Note: the PDK is modified. The flow below ran on ASAP7 with modified .lib files, in which the cells' delays, pin capacitances and power were randomly rescaled. The results are therefore not those of the original ASAP7. The other PDK files (.lef, .gds, wire RC) are unchanged.

File: src/rtl/fifo_wr_arbiter.sv
// -----------------------------------------------------------------------------
// fifo_wr_arbiter
//
// Round-robin arbiter that shares the single write port of a FIFO among
// NUM_REQ requesters. One requester owns the port at a time, for a burst of
// up to MAX_BURST beats. Writes are gated on fifo_full, so the arbiter never
// overflows the FIFO. Lives in the FIFO write-clock domain and drives the
// FIFO wr_en/wdata inputs directly.
//
// Handshake: req[i] acts as "valid" for requester i, and the data on its
// req_data slice is held stable while req[i] is high. "Ready" for requester
// i is gnt[i] & !fifo_full. A beat (one FIFO write) happens in exactly the
// cycles where valid and ready are both high. The requester sees such a
// cycle as accepted and presents its next word in the following cycle.
// Dropping req while granted ends the burst, and that cycle carries no beat.
//
// Ports:
//   clk        - FIFO write clock
//   rst        - asynchronous, active-low reset
//   req        - per-requester write request
//   req_data   - requester i data at [i*WIDTH +: WIDTH]
//   fifo_full  - full flag from the FIFO
//   gnt        - registered grant, one-hot or zero
//   fifo_wr_en - write strobe to the FIFO (a beat)
//   fifo_wdata - data to the FIFO (slice of the granted requester, else 0)
//   active_id  - index of the granted requester, 0 when idle
//   beat_cnt   - beats accepted so far in the current burst
//   busy       - FSM state exposure: high in BURST
// -----------------------------------------------------------------------------
module fifo_wr_arbiter #(
  parameter int NUM_REQ   = 4,
  parameter int WIDTH     = 8,
  parameter int MAX_BURST = 4,
  parameter int ID_WIDTH  = $clog2(NUM_REQ),
  parameter int CNT_WIDTH = $clog2(MAX_BURST + 1)
) (
  input  logic                       clk,
  input  logic                       rst,
  input  logic [NUM_REQ-1:0]         req,
  input  logic [NUM_REQ*WIDTH-1:0]   req_data,
  input  logic                       fifo_full,
  output logic [NUM_REQ-1:0]         gnt,
  output logic                       fifo_wr_en,
  output logic [WIDTH-1:0]           fifo_wdata,
  output logic [ID_WIDTH-1:0]        active_id,
  output logic [CNT_WIDTH-1:0]       beat_cnt,
  output logic                       busy
);

  typedef enum logic {
    IDLE  = 1'b0,
    BURST = 1'b1
  } state_t;

  state_t              state;
  logic [ID_WIDTH-1:0] rr_ptr;

  logic                req_act;
  logic                gnt_act;
  logic                beat;
  logic                last_beat;
  logic [ID_WIDTH-1:0] next_ptr;
  logic                pick_vld;
  logic [ID_WIDTH-1:0] pick_id;

  // Modulo-NUM_REQ add for the round-robin search. The wrap is an explicit
  // compare, so NUM_REQ need not be a power of two.
  function automatic logic [ID_WIDTH-1:0] rr_index(input int base, input int off);
    int s;
    s = base + off;
    if (s >= NUM_REQ) s = s - NUM_REQ;
    return ID_WIDTH'(s);
  endfunction

  assign busy      = (state == BURST);
  assign req_act   = req[active_id];
  assign gnt_act   = gnt[active_id];
  assign beat      = req_act & gnt_act & ~fifo_full;
  assign last_beat = beat && (beat_cnt == CNT_WIDTH'(MAX_BURST - 1));

  assign fifo_wr_en = beat;
  // The data path follows gnt rather than beat. wdata is therefore visible
  // during a stall, but it is only written when wr_en is high.
  assign fifo_wdata = (|gnt) ? req_data[active_id*WIDTH +: WIDTH] : '0;

  // Pointer for the next arbitration: the requester just after the one that
  // finished, wrapping at NUM_REQ-1.
  assign next_ptr = (active_id == ID_WIDTH'(NUM_REQ - 1)) ? '0
                                                          : active_id + ID_WIDTH'(1);

  // Search order is rr_ptr, rr_ptr+1, ... (mod NUM_REQ). The first hit wins.
  always_comb begin
    pick_vld = 1'b0;
    pick_id  = '0;
    for (int k = 0; k < NUM_REQ; k++) begin
      if (!pick_vld && req[rr_index(int'(rr_ptr), k)]) begin
        pick_vld = 1'b1;
        pick_id  = rr_index(int'(rr_ptr), k);
      end
    end
  end

  always_ff @(posedge clk or negedge rst) begin
    if (!rst) begin
      state     <= IDLE;
      gnt       <= '0;
      rr_ptr    <= '0;
      active_id <= '0;
      beat_cnt  <= '0;
    end else begin
      case (state)
        IDLE: begin
          // Always at least one IDLE cycle between bursts: this is the
          // arbitration bubble.
          if (pick_vld && !fifo_full) begin
            state     <= BURST;
            gnt       <= NUM_REQ'(1) << pick_id;
            active_id <= pick_id;
            beat_cnt  <= '0;
          end
        end
        BURST: begin
          // A request drop wins over fifo_full. A full FIFO with req still
          // high just stalls, holding the grant and the count.
          if (!req_act || last_beat) begin
            state     <= IDLE;
            gnt       <= '0;
            active_id <= '0;
            beat_cnt  <= '0;
            rr_ptr    <= next_ptr;
          end else if (beat) begin
            beat_cnt <= beat_cnt + CNT_WIDTH'(1);
          end
        end
      endcase
    end
  end

endmodule

File: config.mk
export PLATFORM = asap7
export DESIGN_NAME = fifo_wr_arbiter
export DESIGN_NICKNAME = d
export VERILOG_FILES = /design/src/rtl/fifo_wr_arbiter.sv
export SDC_FILE = /design/constraint.sdc
export NUM_CORES = 1
export LEC_CHECK = 0
export ABC_AREA = 1
export BC_NLDM_LIB_FILES = /design/modified/asap7sc7p5t_AO_RVT_FF_nldm_211120.lib /design/modified/asap7sc7p5t_INVBUF_RVT_FF_nldm_220122.lib /design/modified/asap7sc7p5t_OA_RVT_FF_nldm_211120.lib /design/modified/asap7sc7p5t_SIMPLE_RVT_FF_nldm_211120.lib /design/modified/asap7sc7p5t_SEQ_RVT_FF_nldm_220123.lib
export BUFFER_PORTS_ARGS = -buffer_cell BUFx2_ASAP7_75t_R
export CAP_MARGIN = 20
export CORE_ASPECT_RATIO = 1.2
export CORE_UTILIZATION = 35
export CORNER = BC
export CTS_CLUSTER_DIAMETER = 8
export CTS_CLUSTER_SIZE = 30
export DETAILED_ROUTE_END_ITERATION = 8
export PLACE_DENSITY = 0.66
export RECOVER_POWER = 100
export SLEW_MARGIN = 20
export SYNTH_ARGS = -nofsm -noshare
export SYNTH_HDL_FRONTEND = slang
export SYNTH_SLANG_ARGS = --single-unit
File: constraint.sdc
# times in ps, capacitances in fF
create_clock -name clk -period 290 [get_ports clk]
set_clock_uncertainty 20 [all_clocks]
set_input_delay 72.5 -clock clk [delete_from_list [all_inputs] [get_ports clk]]
set_output_delay 72.5 -clock clk [all_outputs]
set_load 2 [all_outputs]
File: asap7_excerpts/config.mk
# Excerpt of asap7/config.mk
# A value set with ?= is a default, which the design's own settings replace.
export DONT_USE_CELLS          = *x1p*_ASAP7* *xp*_ASAP7*
export DONT_USE_CELLS          += SDF* ICG*
export PLACE_DENSITY ?= 0.60
export MIN_ROUTING_LAYER       ?= M2
export MIN_CLK_ROUTING_LAYER   ?= M4
export MAX_ROUTING_LAYER       ?= M7
File: asap7_excerpts/tech.lef
# Excerpt of asap7/lef/asap7_tech_1x_201209.lef
LAYER M1
  TYPE ROUTING ;
  DIRECTION VERTICAL ;
  PITCH 0.036 ;
  WIDTH 0.018 ;
END M1
LAYER M2
  TYPE ROUTING ;
  DIRECTION HORIZONTAL ;
  WIDTH 0.018 ;
  PITCH 0.045 0.036 ;
END M2
LAYER M3
  TYPE ROUTING ;
  DIRECTION VERTICAL ;
  PITCH 0.036 ;
  WIDTH 0.018 ;
END M3
LAYER M4
  TYPE ROUTING ;
  DIRECTION HORIZONTAL ;
  PITCH 0.048 ;
  WIDTH 0.024 ;
END M4
LAYER M5
  TYPE ROUTING ;
  DIRECTION VERTICAL ;
  PITCH 0.048 ;
  WIDTH 0.024 ;
END M5
LAYER M6
  TYPE ROUTING ;
  DIRECTION HORIZONTAL ;
  PITCH 0.064 ;
  WIDTH 0.032 ;
END M6
LAYER M7
  TYPE ROUTING ;
  DIRECTION VERTICAL ;
  PITCH 0.064 ;
  WIDTH 0.032 ;
  TYPE ROUTING ;
  DIRECTION VERTICAL ;
END M7
# Excerpt of asap7/lef/asap7sc7p5t_28_R_1x_220121a.lef
SITE asap7sc7p5t
  CLASS CORE ;
  SIZE 0.054 BY 0.270 ;
END asap7sc7p5t
File: asap7_excerpts/setRC.tcl
# Excerpt of asap7/setRC.tcl
# Resistance in kohm and capacitance in fF, per um of wire. Final timing uses extracted values instead.
set_layer_rc -layer M2 -resistance 4.62311E-02 -capacitance 1.84542E-01
set_layer_rc -layer M3 -resistance 3.63251E-02 -capacitance 1.53955E-01
set_layer_rc -layer M4 -resistance 2.03083E-02 -capacitance 1.89434E-01
set_layer_rc -layer M5 -resistance 1.93005E-02 -capacitance 1.71593E-01
set_layer_rc -layer M6 -resistance 1.18619E-02 -capacitance 1.76146E-01
set_layer_rc -layer M7 -resistance 1.25311E-02 -capacitance 1.47030E-01
set_wire_rc -signal -resistance 3.23151E-02 -capacitance 1.73323E-01
set_wire_rc -clock -resistance 5.13971E-02 -capacitance 1.44549E-01
File: asap7_excerpts/modified/cells.lib
/* modified .lib: these are not the original PDK's values */
/* An excerpt, not the whole library; the values are the modified ones that the flow read. Cells:
   for some kinds of gate, the type with the most instances after synthesis of run 1. It also covers
   part of the worst setup path after layout of run 1. Delay tables are given for some arcs of that
   path, cut to the rows and columns near its slews and loads. The other tables are samples, cut to
   their first index points. All files have the units and conditions of the first. Other cells,
   attributes and tables are omitted. */
/* /design/modified/asap7sc7p5t_AO_RVT_FF_nldm_211120.lib (modified) */
library (asap7sc7p5t_AO_RVT_FF_nldm_211120) {
  delay_model : table_lookup;
  capacitive_load_unit (1,ff);
  leakage_power_unit : "1pW";
  time_unit : "1ps";
  voltage_unit : "1V";
  nom_voltage : 0.77;
  lu_table_template (delay_template_7x7_x1) {
    variable_1 : input_net_transition;
    variable_2 : total_output_net_capacitance;
  }
  power_lut_template (power_template_7x7_x1) {
    variable_1 : input_transition_time;
    variable_2 : total_output_net_capacitance;
  }
  cell (AOI21x1_ASAP7_75t_R) {
    area : 0.11664;
    leakage_power () {
      value : 96.1432;
    }
    pin (Y) {
      direction : output;
      function : "(!A1 * !B) + (!A2 * !B)";
      timing () {
        related_pin : "A1";
        timing_sense : negative_unate;
        timing_type : combinational;
        cell_rise (delay_template_7x7_x1) {
          index_1 ("5, 10, 20");
          index_2 ("0.36, 0.72, 1.44");
          values ( \
            "6.20687, 7.28454, 9.3379", \
            "7.18468, 8.38273, 10.4717", \
            "8.5225, 9.902, 12.3649" \
          );
        }
      }
      internal_power () {
        related_pin : "B";
        when : "(!A1 * !A2)";
        rise_power (power_template_7x7_x1) {
          index_1 ("5, 10");
          index_2 ("0.36, 0.72, 1.44");
          values ( \
            "0.321552, 0.326286, 0.331206", \
            "0.316141, 0.318767, 0.3234" \
          );
        }
      }
    }
    pin (A1) {
      direction : input;
      capacitance : 0.818261;
    }
    pin (A2) {
      direction : input;
      capacitance : 0.719248;
    }
    pin (B) {
      direction : input;
      capacitance : 0.819469;
    }
  }
}
/* /design/modified/asap7sc7p5t_INVBUF_RVT_FF_nldm_220122.lib (modified) */
library (asap7sc7p5t_INVBUF_RVT_FF_nldm_211120) {
  lu_table_template (delay_template_7x7_x1) {
    variable_1 : input_net_transition;
    variable_2 : total_output_net_capacitance;
  }
  cell (BUFx2_ASAP7_75t_R) {
    area : 0.0729;
    leakage_power () {
      value : 101.765;
    }
    pin (Y) {
      direction : output;
      function : "A";
    }
    pin (A) {
      direction : input;
      capacitance : 0.41547;
    }
  }
  cell (BUFx3_ASAP7_75t_R) {
    area : 0.08748;
    pin (Y) {
      direction : output;
      function : "A";
      timing () {
        related_pin : "A";
        timing_sense : positive_unate;
        timing_type : combinational;
        cell_fall (delay_template_7x7_x1) {
          index_1 ("20, 40");
          index_2 ("1.44, 2.88");
          values ( \
            "17.8859, 19.5902", \
            "22.7443, 24.5851" \
          );
        }
      }
    }
    pin (A) {
      direction : input;
      capacitance : 0.499329;
    }
  }
  cell (INVx1_ASAP7_75t_R) {
    area : 0.04374;
    leakage_power () {
      value : 30.6592;
    }
    pin (Y) {
      direction : output;
      function : "!A";
      timing () {
        related_pin : "A";
        timing_sense : negative_unate;
        timing_type : combinational;
        cell_rise (delay_template_7x7_x1) {
          index_1 ("5, 10, 20");
          index_2 ("0.72, 1.44, 2.88");
          values ( \
            "7.41321, 10.232, 15.7516", \
            "9.52282, 12.6323, 18.127", \
            "12.5083, 16.6386, 23.147" \
          );
        }
      }
    }
    pin (A) {
      direction : input;
      capacitance : 0.533298;
    }
  }
}
/* /design/modified/asap7sc7p5t_OA_RVT_FF_nldm_211120.lib (modified) */
library (asap7sc7p5t_OA_RVT_FF_nldm_211120) {
  lu_table_template (delay_template_7x7_x1) {
    variable_1 : input_net_transition;
    variable_2 : total_output_net_capacitance;
  }
  power_lut_template (power_template_7x7_x1) {
    variable_1 : input_transition_time;
    variable_2 : total_output_net_capacitance;
  }
  cell (OAI21x1_ASAP7_75t_R) {
    area : 0.11664;
    leakage_power () {
      value : 93.4061;
    }
    pin (Y) {
      direction : output;
      function : "(!A1 * !A2) + (!B)";
      timing () {
        related_pin : "A2";
        timing_sense : negative_unate;
        timing_type : combinational;
        cell_fall (delay_template_7x7_x1) {
          index_1 ("5, 10, 20");
          index_2 ("1.44, 2.88");
          values ( \
            "7.32028, 10.1143", \
            "8.27796, 11.0868", \
            "9.74803, 12.8315" \
          );
        }
      }
      internal_power () {
        related_pin : "B";
        when : "(!A1 * A2)";
        rise_power (power_template_7x7_x1) {
          index_1 ("5, 10, 20");
          index_2 ("0.72, 1.44");
          values ( \
            "0.421431, 0.42958", \
            "0.411668, 0.416585", \
            "0.411785, 0.415517" \
          );
        }
      }
    }
    pin (A1) {
      direction : input;
      capacitance : 0.9418;
    }
    pin (A2) {
      direction : input;
      capacitance : 0.819979;
    }
    pin (B) {
      direction : input;
      capacitance : 1.04796;
    }
  }
}
/* /design/modified/asap7sc7p5t_SIMPLE_RVT_FF_nldm_211120.lib (modified) */
library (asap7sc7p5t_SIMPLE_RVT_FF_nldm_250407) {
  lu_table_template (delay_template_7x7) {
    variable_1 : input_net_transition;
    variable_2 : total_output_net_capacitance;
  }
  cell (AND2x2_ASAP7_75t_R) {
    area : 0.08748;
    cell_leakage_power : 68.5421;
    leakage_power () {
      value : 68.5421;
    }
    pin (Y) {
      direction : output;
      function : "(A * B)";
    }
    pin (A) {
      direction : input;
      capacitance : 0.559872;
    }
    pin (B) {
      direction : input;
      capacitance : 0.571241;
    }
  }
  cell (AND3x1_ASAP7_75t_R) {
    area : 0.08748;
    pin (Y) {
      direction : output;
      function : "(A * B * C)";
      timing () {
        related_pin : "C";
        timing_sense : positive_unate;
        timing_type : combinational;
        cell_rise (delay_template_7x7) {
          index_1 ("20, 40, 80");
          index_2 ("0.72, 1.44");
          values ( \
            "19.1926, 21.8277", \
            "20.937, 23.6457", \
            "23.6385, 26.418" \
          );
        }
      }
    }
    pin (A) {
      direction : input;
      capacitance : 0.646789;
    }
    pin (B) {
      direction : input;
      capacitance : 0.606323;
    }
    pin (C) {
      direction : input;
      capacitance : 0.638963;
    }
  }
  cell (NAND2x1_ASAP7_75t_R) {
    area : 0.08748;
    cell_leakage_power : 61.3392;
    leakage_power () {
      value : 61.3392;
    }
    pin (Y) {
      direction : output;
      function : "(!A) + (!B)";
      timing () {
        related_pin : "B";
        timing_sense : negative_unate;
        timing_type : combinational;
        cell_rise (delay_template_7x7) {
          index_1 ("5, 10, 20");
          index_2 ("1.44, 2.88");
          values ( \
            "11.5538, 17.0653", \
            "13.7838, 19.3074", \
            "17.8476, 23.9981" \
          );
        }
      }
    }
    pin (A) {
      direction : input;
      capacitance : 0.712127;
    }
    pin (B) {
      direction : input;
      capacitance : 0.713163;
    }
  }
  cell (NOR2x1_ASAP7_75t_R) {
    area : 0.08748;
    cell_leakage_power : 38.5332;
    leakage_power () {
      value : 38.5332;
    }
    pin (Y) {
      direction : output;
      function : "(!A * !B)";
      timing () {
        related_pin : "B";
        timing_sense : negative_unate;
        timing_type : combinational;
        cell_rise (delay_template_7x7) {
          index_1 ("10, 20");
          index_2 ("0.72, 1.44, 2.88");
          values ( \
            "9.33545, 11.9762, 16.822", \
            "11.5808, 15.1162, 20.7879" \
          );
        }
      }
    }
    pin (A) {
      direction : input;
      capacitance : 0.708136;
    }
    pin (B) {
      direction : input;
      capacitance : 0.717724;
    }
  }
  cell (TIEHIx1_ASAP7_75t_R) {
    area : 0.04374;
    cell_leakage_power : 0.890791;
    leakage_power () {
      value : 0.890791;
    }
    pin (H) {
      direction : output;
      function : "1";
    }
  }
  cell (XNOR2x2_ASAP7_75t_R) {
    area : 0.16038;
    cell_leakage_power : 163.627;
    leakage_power () {
      value : 163.627;
    }
    pin (Y) {
      direction : output;
      function : "(A * B) + (!A * !B)";
      timing () {
        related_pin : "A";
        timing_sense : non_unate;
        timing_type : combinational;
        cell_rise (delay_template_7x7) {
          index_1 ("5, 10, 20");
          index_2 ("1.44, 2.88");
          values ( \
            "20.7353, 23.0027", \
            "21.8907, 24.1635", \
            "23.9129, 26.1828" \
          );
        }
      }
    }
    pin (A) {
      direction : input;
      capacitance : 0.941549;
    }
    pin (B) {
      direction : input;
      capacitance : 0.882476;
    }
  }
}
/* /design/modified/asap7sc7p5t_SEQ_RVT_FF_nldm_220123.lib (modified) */
library (asap7sc7p5t_SEQ_RVT_FF_nldm_220123) {
  lu_table_template (delay_template_7x7) {
    variable_1 : input_net_transition;
    variable_2 : total_output_net_capacitance;
  }
  power_lut_template (passive_power_template_7x1) {
    variable_1 : input_transition_time;
  }
  cell (DFFASRHQNx1_ASAP7_75t_R) {
    area : 0.37908;
    leakage_power () {
      value : 165.884;
    }
    pin (QN) {
      direction : output;
      function : "IQN";
      timing () {
        related_pin : "CLK";
        timing_sense : non_unate;
        timing_type : rising_edge;
        cell_fall (delay_template_7x7) {
          index_1 ("5, 10, 20, 40");
          index_2 ("1.44, 2.88");
          values ( \
            "43.676, 50.4971", \
            "45.3361, 52.1581", \
            "48.3558, 55.187", \
            "52.8344, 59.6556" \
          );
        }
      }
    }
    pin (CLK) {
      direction : input;
      capacitance : 0.377364;
      internal_power () {
        when : "(!D * !RESETN * !SETN * !QN)";
        rise_power (passive_power_template_7x1) {
          index_1 ("5, 10, 20");
          values ( \
            "0.217425, 0.214279, 0.211232" \
          );
        }
      }
    }
    pin (D) {
      direction : input;
      capacitance : 0.467572;
    }
    pin (RESETN) {
      direction : input;
      capacitance : 0.602182;
    }
    pin (SETN) {
      direction : input;
      capacitance : 0.873345;
    }
    ff (IQN,IQNN) {
      clear : "!SETN";
      clocked_on : "CLK";
      next_state : "!D";
      preset : "!RESETN";
    }
  }
}
# results with the modified .lib
== The excerpt's cells in the synthesized netlist of run 1 ==
{| class="wikitable"
|+ Cells by type
! cell type !! count !! total area (um^2)
|-
| OAI21x1 || 37 || 4.316
|-
| INVx1 || 26 || 1.137
|-
| AOI21x1 || 18 || 2.100
|-
| NOR2x1 || 15 || 1.312
|-
| DFFASRHQNx1 || 12 || 4.549
|-
| NAND2x1 || 10 || 0.875
|-
| BUFx2 || 8 || 0.583
|-
| XNOR2x2 || 2 || 0.321
|-
| AND2x2 || 2 || 0.175
|-
| BUFx3 || 2 || 0.175
|-
| AND3x1 || 1 || 0.087
|-
| TIEHIx1 || 1 || 0.044
|-
| other types (18) || 55 || 6.430
|-
| all cells || 189 || 22.103
|}

== Slew, load and delay along the final worst setup path of run 1 ==
Loads are pin plus wire capacitance. Wire resistance can move a delay away from a plain table lookup.

* Kind: register -> output
* Launch clock arrival: 30.2 ps

{| class="wikitable"
|+ Arc by arc
! cell type !! timing arc !! edges !! wire delay to the input (ps) !! input transition (ps) !! fanout !! output load (fF) !! cell delay (ps)
|-
| DFFASRHQNx1 || CLK->QN || rise->fall || 0.0 || 16.1 || 2 || 1.63 || 48.0
|-
| BUFx3 || A->Y || fall->fall || 0.1 || 21.9 || 3 || 2.25 || 19.2
|-
| BUFx6f || A->Y || fall->fall || 0.2 || 8.1 || 3 || 1.95 || 12.9
|-
| NAND2x1 || B->Y || fall->rise || 0.3 || 5.4 || 2 || 1.78 || 13.0
|-
| AND3x1 || C->Y || rise->rise || 0.1 || 27.3 || 1 || 0.92 || 20.6
|-
| OAI21x1 || A2->Y || rise->fall || 0.1 || 10.7 || 3 || 2.84 || 11.0
|-
| NOR2x1 || B->Y || fall->rise || 0.2 || 17.4 || 2 || 1.30 || 13.6
|-
| BUFx2 || A->Y || rise->rise || 0.2 || 17.4 || 1 || 2.16 || 18.5
|}

* Arrival: 188.3 ps
* Required time: 197.5 ps
* Path slack: 9.2 ps

# results with the modified .lib
==> run_results.csv, run 1 <==
group,metric,value,unit
run_status,status,"completed",
cts,clockBufferDepth,2,
placement,placedCellCount,313,
drt,ant_nets,0,
cells_and_area,final_common_cell,"BUFx2",
drt,vias,1799,
placement,place.gp.congestion,0.5482,
timing,fmax,3562,MHz
drt,wirelength,483,µm
global_route,grt_pass1_wl,777,µm
cts,cts_buffers,3,
timing,final.setup.tns,0,ps
job,maxCapViolCount,0,
critical_path,critical_path_arrival,188,ps
cells_and_area,n_antenna_cell,0,
cts,clock_latency,30,ps
synthesis,yosysWarnings,1,
drt,routed_via_density,5.587,
synthesis,ys_types,30,
timing,period_needed,280.8,ps
timing,tightest_slew,64.45,ps
drt,post_drt_wl_per_cell,1.500,µm
placement,dp_hpwl,395.6,µm
floorplan,die_w,9.254,µm
critical_path,crit_type,"reg2out",
critical_path,worstPathMaxFanout,3,
timing,fin_crit_sh,96.82,%
cells_and_area,layout.nets,300,
cells_and_area,area_growth,28.70,%
synthesis,ys_seq_elements,12,
global_route,track_usage,5.989,%
global_route,overflow,0,
synthesis,yosysSeqAreaShare,20.58,%
drt,drt_first_iter_violations,11,
critical_path,critPathSlowestCell,"DFFASRHQNx1",
floorplan,start_util,36.77,%
floorplan,core-area,60.11,µm²
worst_hold_path,hold_class,"in2async",
synthesis,syn_inst,189,
global_route,use_m4,1.803,%
global_route,grt.busiest_layer,"M2",
cts,cts_tree,"built",
critical_path,crit_path_start_kind,"flip-flop",
timing,grt_setup_unrepaired,"no",
drt,drc,0,
global_route,m3_usage,11.97,%
floorplan,rows,31,
critical_path,end_kind,"output port",
cts,path_clk_slew,16,ps
floorplan,ios,58,
cts,clock-sinks,12,
timing,finalHoldViolations,0,
critical_path,crit_path_cell_trace,"BUFx3 > BUFx6f > NAND2x1 > AND3x1 > OAI21x1 > NOR2x1 > BUFx2",
global_route,grt_pass1_vias,1767,
cts,cts_hold_buf,0,
power_and_ir_drop,power.density,21220,nW/µm²
synthesis,syn_avg_cell_area,0.1169,µm²
global_route,m2_usage,13.74,%
timing,setup_viol,0,
timing,relSlewSlack,79.86,%
timing,maxSlewViolCount,0,
cts,root_buffer,"BUFx2",
critical_path,cp.required,198,ps
cts,htree_num_levels,1,
floorplan,die-area,99.06,µm²
cells_and_area,final_cell_mix,"BUFx2 (61), OAI21x1 (37), INVx1 (27)",
power_and_ir_drop,ir_drop,3299,µV
global_route,grt_max_degree,25,
floorplan,chipHeight,10.71,µm
critical_path,max_stage_delay,48,ps
drt,drtPass1Iterations,2,
cells_and_area,final_cell_count_no_fill,322,
synthesis,netlist_area,22.10,µm²
placement,io_buffers,57,
cells_and_area,fillers,363,
cells_and_area,drive_gt1_share,37.69,%
power_and_ir_drop,p_leak,14.44,nW
## logic make-up after synthesis
| family | count (synthesis) | share of synthesized area (%) |
|---|---|---|
| flops | 12 | 20.58 |
| simple gates | 41 | 19.79 |
| compound gates | 83 | 42.15 |
| other cells | 1 | 0.1979 |
| xor+xnor | 4 | 2.968 |
| buf+inv | 48 | 14.31 |
## Yosys cell counts
cell	n	area, µm²
XNOR2x2	2	0.3208
DFFASRHQNx1	12	4.549
INVx2	6	0.3499
NOR2x2	5	0.7290
TIEHIx1	1	0.04374
AO21x2	1	0.1021
NAND3x1	2	0.3208
INVx3	1	0.07290
BUFx8	1	0.1750
BUFx5	1	0.1166
AND4x1	1	0.1021
INVx8	2	0.2916
OAI21x1	37	4.316
NOR3x1	3	0.4811
INVx1	26	1.137
AND2x2	2	0.1750
NAND2x2	2	0.2916
OAI22x1	4	0.5832
AO21x1	14	1.225
NAND2x1	10	0.8748
AND3x1	1	0.08748
XOR2x2	1	0.1604
AOI211x1	1	0.1750
BUFx12f	1	0.2624
NOR2x1	15	1.312
BUFx3	2	0.1750
BUFx2	8	0.5832
OA21x2	8	0.8165
AOI21x1	18	2.100
XOR2x1	1	0.1750
## cell type report
class | count | area, µm² | share of cell area, %
tie cells | 12 | 0.5249 | 1.845
repair buffers | 69 | 5.249 | 18.45
inverters | 35 | 1.823 | 6.407
clock buffers | 4 | 0.3353 | 1.179
flip-flops and latches | 12 | 4.549 | 15.99
multi-input cells | 128 | 14.16 | 49.77
well taps | 62 | 1.808 | 6.356
## power breakdown
group | switching, W | internal (W) | total [W]
combinational | 0.000302 | 0.000192 | 0.000494
clock | 0.0000181 | 0.0000137 | 0.0000318
sequential | 0.0000243 | 0.0000539 | 0.0000781
## critical path: cells and delay by family, from the launching register on
kind / cells / cell delay, ps
compound gates: 1 / 11
buf+inv: 3 / 51
flops: 1 / 48
simple gates: 3 / 47
## timing repair
action	CTS	global route
resized for setup	0	1
setup buffers	3	2
endpoints found under the setup margin	1	4
gates cloned	0	0
## per-layer routing
| metal | vias up | wire (µm) |
|---|---|---|
| M7 | - | 0 |
| M6 | 0 | 0 |
| M5 | 0 | 15 |
| M4 | 23 | 43 |
| M3 | 97 | 228 |
| M2 | 938 | 196 |
| M1 | 741 | - |
## worst paths after layout
path | startpoint | end | slack, ps | cells after the start
setup / recovery | active_id[0]$_DFFE_PN0P_ | fifo_wr_en | 9 | 7
hold / removal | rst | beat_cnt[0]$_DFFE_PN0P_ | 19 | 1
setup reg to reg | rr_ptr[0]$_DFFE_PN0P_ | beat_cnt[0]$_DFFE_PN0P_ | 33 | 9
hold reg to reg | beat_cnt[1]$_DFFE_PN0P_ | beat_cnt[1]$_DFFE_PN0P_ | 26 | 1
max in group asynchronous | rst | active_id[1]$_DFFE_PN0P_ | 220 | 1
min in group clk | beat_cnt[1]$_DFFE_PN0P_ | beat_cnt[1]$_DFFE_PN0P_ | 26 | 1
## flip-flops by register name (all words and copies together), names as in the netlist
| name | count |
|---|---|
| active_id | 2 |
| beat_cnt | 3 |
| busy | 1 |
| gnt | 4 |
| rr_ptr | 2 |
## metrics by stage
step	utilization [%]	total power (W)	area [µm²]	setup WS, ps	hold WS, ps
2_1_floorplan	-	0.0005073	22.58	46.39	21.90
3_3_place_gp	46.33	0.0005703	27.85	11.86	25.07
3_5_place_dp	46.33	0.0005726	27.85	11.74	26.27
4_1_cts	47.42	0.0006137	28.50	4.629	20.48
5_1_grt	47.32	0.0006381	28.45	1.928	19.69
6_report	47.32	0.0006037	28.45	9.230	19.04
Power figures use the tool's default switching activity.
==> run 2: changes to the inputs <==
- CORE_ASPECT_RATIO: 1.2 -> 1.25
# results with the modified .lib
==> run_results.csv, run 2 (same netlist as run 1, synthesis figures left out) <==
group,metric,value,unit
timing,final.setup.tns,0,ps
cts,root_buffer,"BUFx2",
timing,relSlewSlack,79.01,%
cells_and_area,drive_gt1_share,37.21,%
cells_and_area,layout.nets,298,
floorplan,chipHeight,10.88,µm
global_route,grt_pass1_wl,780,µm
cells_and_area,final_common_cell,"BUFx2",
placement,dp_hpwl,413.3,µm
drt,routed_via_density,5.547,
global_route,track_usage,6.083,%
power_and_ir_drop,ir_drop,3149,µV
worst_hold_path,hold_class,"in2async",
cells_and_area,final_core_util,46.33,%
timing,worst_slack,6.775,ps
cells_and_area,final_cell_mix,"BUFx2 (63), OAI21x1 (37), INVx1 (27)",
critical_path,reg2reg_from,"rr_ptr[0]$_DFFE_PN0P_",
floorplan,rows,32,
critical_path,reg2reg_depth,9,
drt,wl_m4,64,µm
critical_path,critical_path_arrival,191,ps
critical_path,worstPathMaxFanout,7,
cells_and_area,area_growth,28.10,%
global_route,grt_max_degree,17,
critical_path,cp-endpoint,"fifo_wr_en",
cells_and_area,largest-register,"gnt",
cells_and_area,n_antenna_cell,0,
cts,clockBufferDepth,2,
drt,drtPass1Iterations,2,
drt,drc,0,
timing,maxSlewViolCount,0,
floorplan,core-area,61.12,µm²
floorplan,start_util,36.16,%
global_route,overflow,0,
cts,cts_tree,"built",
placement,place_ws,9.795,ps
cts,htree_num_levels,1,
run_status,status,"completed",
power_and_ir_drop,p_leak,14.20,nW
power_and_ir_drop,power.density,21160,nW/µm²
floorplan,die_w,9.107,µm
cts,path_clk_slew,16,ps
drt,ant_nets,0,
placement,io_buffers,57,
drt,drt_first_iter_violations,7,
drt,post_drt_wl_per_cell,1.522,µm
critical_path,crit_path_start_kind,"flip-flop",
placement,placedCellCount,315,
timing,finalHoldViolations,0,
cells_and_area,final_cell_count_no_fill,322,
floorplan,die-area,99.12,µm²
timing,fin_crit_sh,97.66,%
timing,period_needed,283.2,ps
cells_and_area,largest_reg_flops,4,
cts,clock-sinks,12,
timing,fmax,3531,MHz
critical_path,cp.required,198,ps
drt,wirelength,490,µm
cells_and_area,fillers,379,
placement,place.gp.congestion,0.5583,
floorplan,ios,58,
critical_path,end_kind,"output port",
drt,wl_m2,170,µm
global_route,grt_pass1_vias,1784,
critical_path,r2r_setup_slack,33,ps
cts,clock_latency,31,ps
critical_path,startpoint,"active_id[0]$_DFFE_PN0P_",
cts,cts_buffers,3,
drt,wl_m3,238,µm
timing,setup_viol,0,
cells_and_area,top_regs,"gnt (4), beat_cnt (3)",
critical_path,crit_type,"reg2out",
timing,tightest_slew,67.15,ps
job,maxCapViolCount,0,
drt,vias,1786,
critical_path,regToRegEndpoint,"beat_cnt[0]$_DFFE_PN0P_",
timing,grt_setup_unrepaired,"no",
## run 2: how the worst min path moves through the flow
stage / from / to / slack, ps
2_1_floorplan: beat_cnt[0]$_DFFE_PN0P_ / beat_cnt[0]$_DFFE_PN0P_ / 22
3_3_place_gp: beat_cnt[0]$_DFFE_PN0P_ / beat_cnt[0]$_DFFE_PN0P_ / 25
3_5_place_dp: beat_cnt[2]$_DFFE_PN0P_ / beat_cnt[2]$_DFFE_PN0P_ / 26
4_1_cts: rst / beat_cnt[0]$_DFFE_PN0P_ / 20
5_1_grt: rst / beat_cnt[0]$_DFFE_PN0P_ / 20
6_report: rst / beat_cnt[2]$_DFFE_PN0P_ / 19
## run 2: metrics by stage
step	hold slack (ps)	instance area, µm²	power, W
after detailed placement	25.53	27.91	0.0005730
after CTS	19.83	28.33	0.0006091
after global routing	19.86	28.31	0.0006331
final	19.03	28.31	0.0005992
after floorplan	21.90	22.58	0.0005073
after global placement	25.28	27.91	0.0005705
## run 2: cell type report
class / count / area [µm²] / share of cell area, %
flip-flops and latches: 12 / 4.549 / 16.07
inverters: 35 / 1.837 / 6.488
multi-input cells: 128 / 14.16 / 50.00
repair buffers: 67 / 5.045 / 17.82
tie cells: 12 / 0.5249 / 1.854
clock buffers: 4 / 0.3353 / 1.184
well taps: 64 / 1.866 / 6.591
## run 2: worst max-delay path, cell delays in order, from the launching register on
cell and delay (ps):
DFFASRHQNx1 52, INVx3 20, AO21x1 17, OAI22x1 11, INVx1 20, NOR2x1 18, BUFx2 20
## run 2: what timing repair did
| item | in CTS | in global routing |
|---|---|---|
| setup buffers | 1 | 2 |
| endpoints found under the hold margin | 0 | 0 |
| cloned | 0 | 0 |
| gates resized for setup | 0 | 1 |
| endpoints found under the setup margin | 1 | 1 |
| hold buffers | 0 | 0 |
## run 2: metal layers
metal	up-vias	global-route usage [%]	part of all wire (%)
M1	738	-	-
M2	935	12.70	35
M3	93	12.75	49
M4	20	2.203	13
M5	0	1.796	3.3
M6	0	0	0
M7	-	0	0
## run 2: where the power goes
group          switching (W)  internal (W)  total [W]
Clock              0.0000186     0.0000137  0.0000323
Sequential         0.0000253     0.0000539  0.0000792
Combinational       0.000300      0.000187   0.000488
==> run 3: changes to the inputs <==
--- a/constraint.sdc
+++ b/constraint.sdc
@@ -5,2 +5,2 @@
 set_output_delay 72.5 -clock clk [all_outputs]
-set_load 2 [all_outputs]
+set_load 5 [all_outputs]
# results with the modified .lib
==> run_results.csv, run 3 (same netlist as run 1, synthesis figures left out) <==
group,metric,value,unit
critical_path,reg2reg_depth,9,
critical_path,crit_type,"reg2out",
timing,setup_viol,0,
placement,placedCellCount,315,
cts,htree_num_levels,1,
critical_path,startpoint,"active_id[0]$_DFFE_PN0P_",
cells_and_area,drive_gt1_share,37.84,%
global_route,grt_pass1_vias,1688,
floorplan,start_util,36.16,%
power_and_ir_drop,power.internal,0.0002605,W
drt,ant_nets,0,
cts,cts_hold_buf,0,
timing,final.setup.tns,0,ps
cells_and_area,largest-register,"gnt",
global_route,overflow,0,
drt,drtPass1Iterations,2,
cells_and_area,layout.nets,299,
drt,post_drt_wl_per_cell,1.480,µm
power_and_ir_drop,swShare,59.97,%
timing,holdWs,19.56,ps
placement,place.gp.congestion,0.5493,
critical_path,critical_path_arrival,189,ps
cts,cts_buffers,3,
critical_path,crit_path_start_kind,"flip-flop",
timing,period_needed,281.2,ps
cts,clock_latency,31,ps
timing,relSlewSlack,79.81,%
critical_path,critPathSlowestCell,"DFFASRHQNx1",
floorplan,chipHeight,10.88,µm
cells_and_area,final_cell_count_no_fill,323,
placement,place_ws,15.43,ps
critical_path,end_kind,"output port",
timing,maxSlewViolCount,0,
timing,fin_crit_sh,96.97,%
drt,drt_first_iter_violations,14,
drt,wirelength,478,µm
power_and_ir_drop,total_power,0.0006509,W
drt,vias,1800,
floorplan,rows,32,
floorplan,die-area,99.12,µm²
power_and_ir_drop,power.density,22820,nW/µm²
global_route,grt_pass1_wl,774,µm
critical_path,max_stage_delay,55,ps
critical_path,crit_path_cell_trace,"BUFx6f > NAND2x1 > AND3x1 > OAI21x1 > NOR2x1 > BUFx3",
drt,routed_via_density,5.573,
timing,worst_slack,8.792,ps
drt,drc,0,
critical_path,cp.required,198,ps
floorplan,ios,58,
floorplan,core-area,61.12,µm²
cts,clock-sinks,12,
critical_path,reg2reg_from,"rr_ptr[0]$_DFFE_PN0P_",
timing,fmax,3556,MHz
critical_path,r2r_setup_slack,33,ps
cells_and_area,final_common_cell,"BUFx2",
cells_and_area,area_growth,29.03,%
cts,path_clk_slew,15,ps
job,maxCapViolCount,0,
cells_and_area,largest_reg_flops,4,
critical_path,worstPathMaxFanout,6,
cells_and_area,n_antenna_cell,0,
critical_path,regToRegEndpoint,"beat_cnt[0]$_DFFE_PN0P_",
placement,dp_hpwl,402.6,µm
global_route,track_usage,5.996,%
power_and_ir_drop,comb_power_share,82.7,%
cells_and_area,fillers,368,
power_and_ir_drop,seqPwrFrac,12.4,%
cts,root_buffer,"BUFx2",
power_and_ir_drop,ir_drop,3184,µV
cells_and_area,top_regs,"gnt (4), beat_cnt (3)",
power_and_ir_drop,power.switching,0.0003904,W
cts,cts_tree,"built",
power_and_ir_drop,p_leak,14.32,nW
global_route,grt_max_degree,25,
timing,finalHoldViolations,0,
cts,clockBufferDepth,2,
placement,io_buffers,57,
worst_hold_path,hold_class,"in2async",
cells_and_area,final_cell_mix,"BUFx2 (60), OAI21x1 (37), INVx1 (27)",
timing,grt_setup_unrepaired,"no",
run_status,status,"completed",
timing,tightest_slew,64.59,ps
power_and_ir_drop,pwr-share-clk,4.9,%
floorplan,die_w,9.107,µm
-- run 3: cell types whose count changed in the layout (fill, tap and decap cells not counted) --
cell,change
BUFx2,-3
BUFx3,+4
INVx2,-1
INVx3,+1
NAND2x1,-1
NAND2x2,+1
-- run 3: layer usage --
layer  global-route usage (%)  routed length (µm)  up-vias
M7                          0                   0        -
M6                          0                   0        0
M5                      1.880                  16        0
M4                      2.203                  67       18
M3                      11.02                 215      101
M2                      14.35                 179      942
M1                          -                   -      739
-- run 3: power groups by stage --
stage	Sequential [W]	Clock (W)	Combinational, W
2_1_floorplan	0.0000706	0	0.000483
3_3_place_gp	0.0000809	0	0.000536
3_5_place_dp	0.0000807	0	0.000539
4_1_cts	0.0000801	0.0000320	0.000541
5_1_grt	0.0000828	0.0000339	0.000572
6_report	0.0000809	0.0000316	0.000538
-- run 3: cell type report --
class,instances,area (µm²),area share (%)
clock buffers,4,0.3353,1.176
inverters,35,1.852,6.493
multi-input cells,128,14.22,49.85
flip-flops and latches,12,4.549,15.95
well taps,64,1.866,6.544
tie cells,12,0.5249,1.840
repair buffers,68,5.176,18.15
-- run 3: how the worst max path moves through the flow --
stage	to	slack (ps)
floorplan	fifo_wr_en	37
global placement	fifo_wr_en	16
detailed placement	fifo_wr_en	15
CTS	fifo_wr_en	0.02
global route	fifo_wr_en	0.5
finish	fifo_wr_en	9
-- run 3: repair_timing --
item                                    4_1_cts  5_1_grt
resized for setup                             1        4
pin swaps                                     0        0
setup buffers                                 0        4
endpoints found under the setup margin        1        1
hold endpoints to repair                      0        0
-- run 3: worst max-delay path: cells and delay by family, from the launching register on --
kind | cells | cell delay, ps
AOI/OAI and AO/OA | 1 | 11
DFF | 1 | 55
and+or+nand+nor | 3 | 50
buffers and inverters | 2 | 42
-- run 3: stage by stage --
stage               util [%]  cell area [µm²]
floorplan                  -            22.58
CTS                    46.23            28.26
finish                 46.66            28.52
detailed placement     45.66            27.91
global route           46.66            28.52
global placement       45.66            27.91
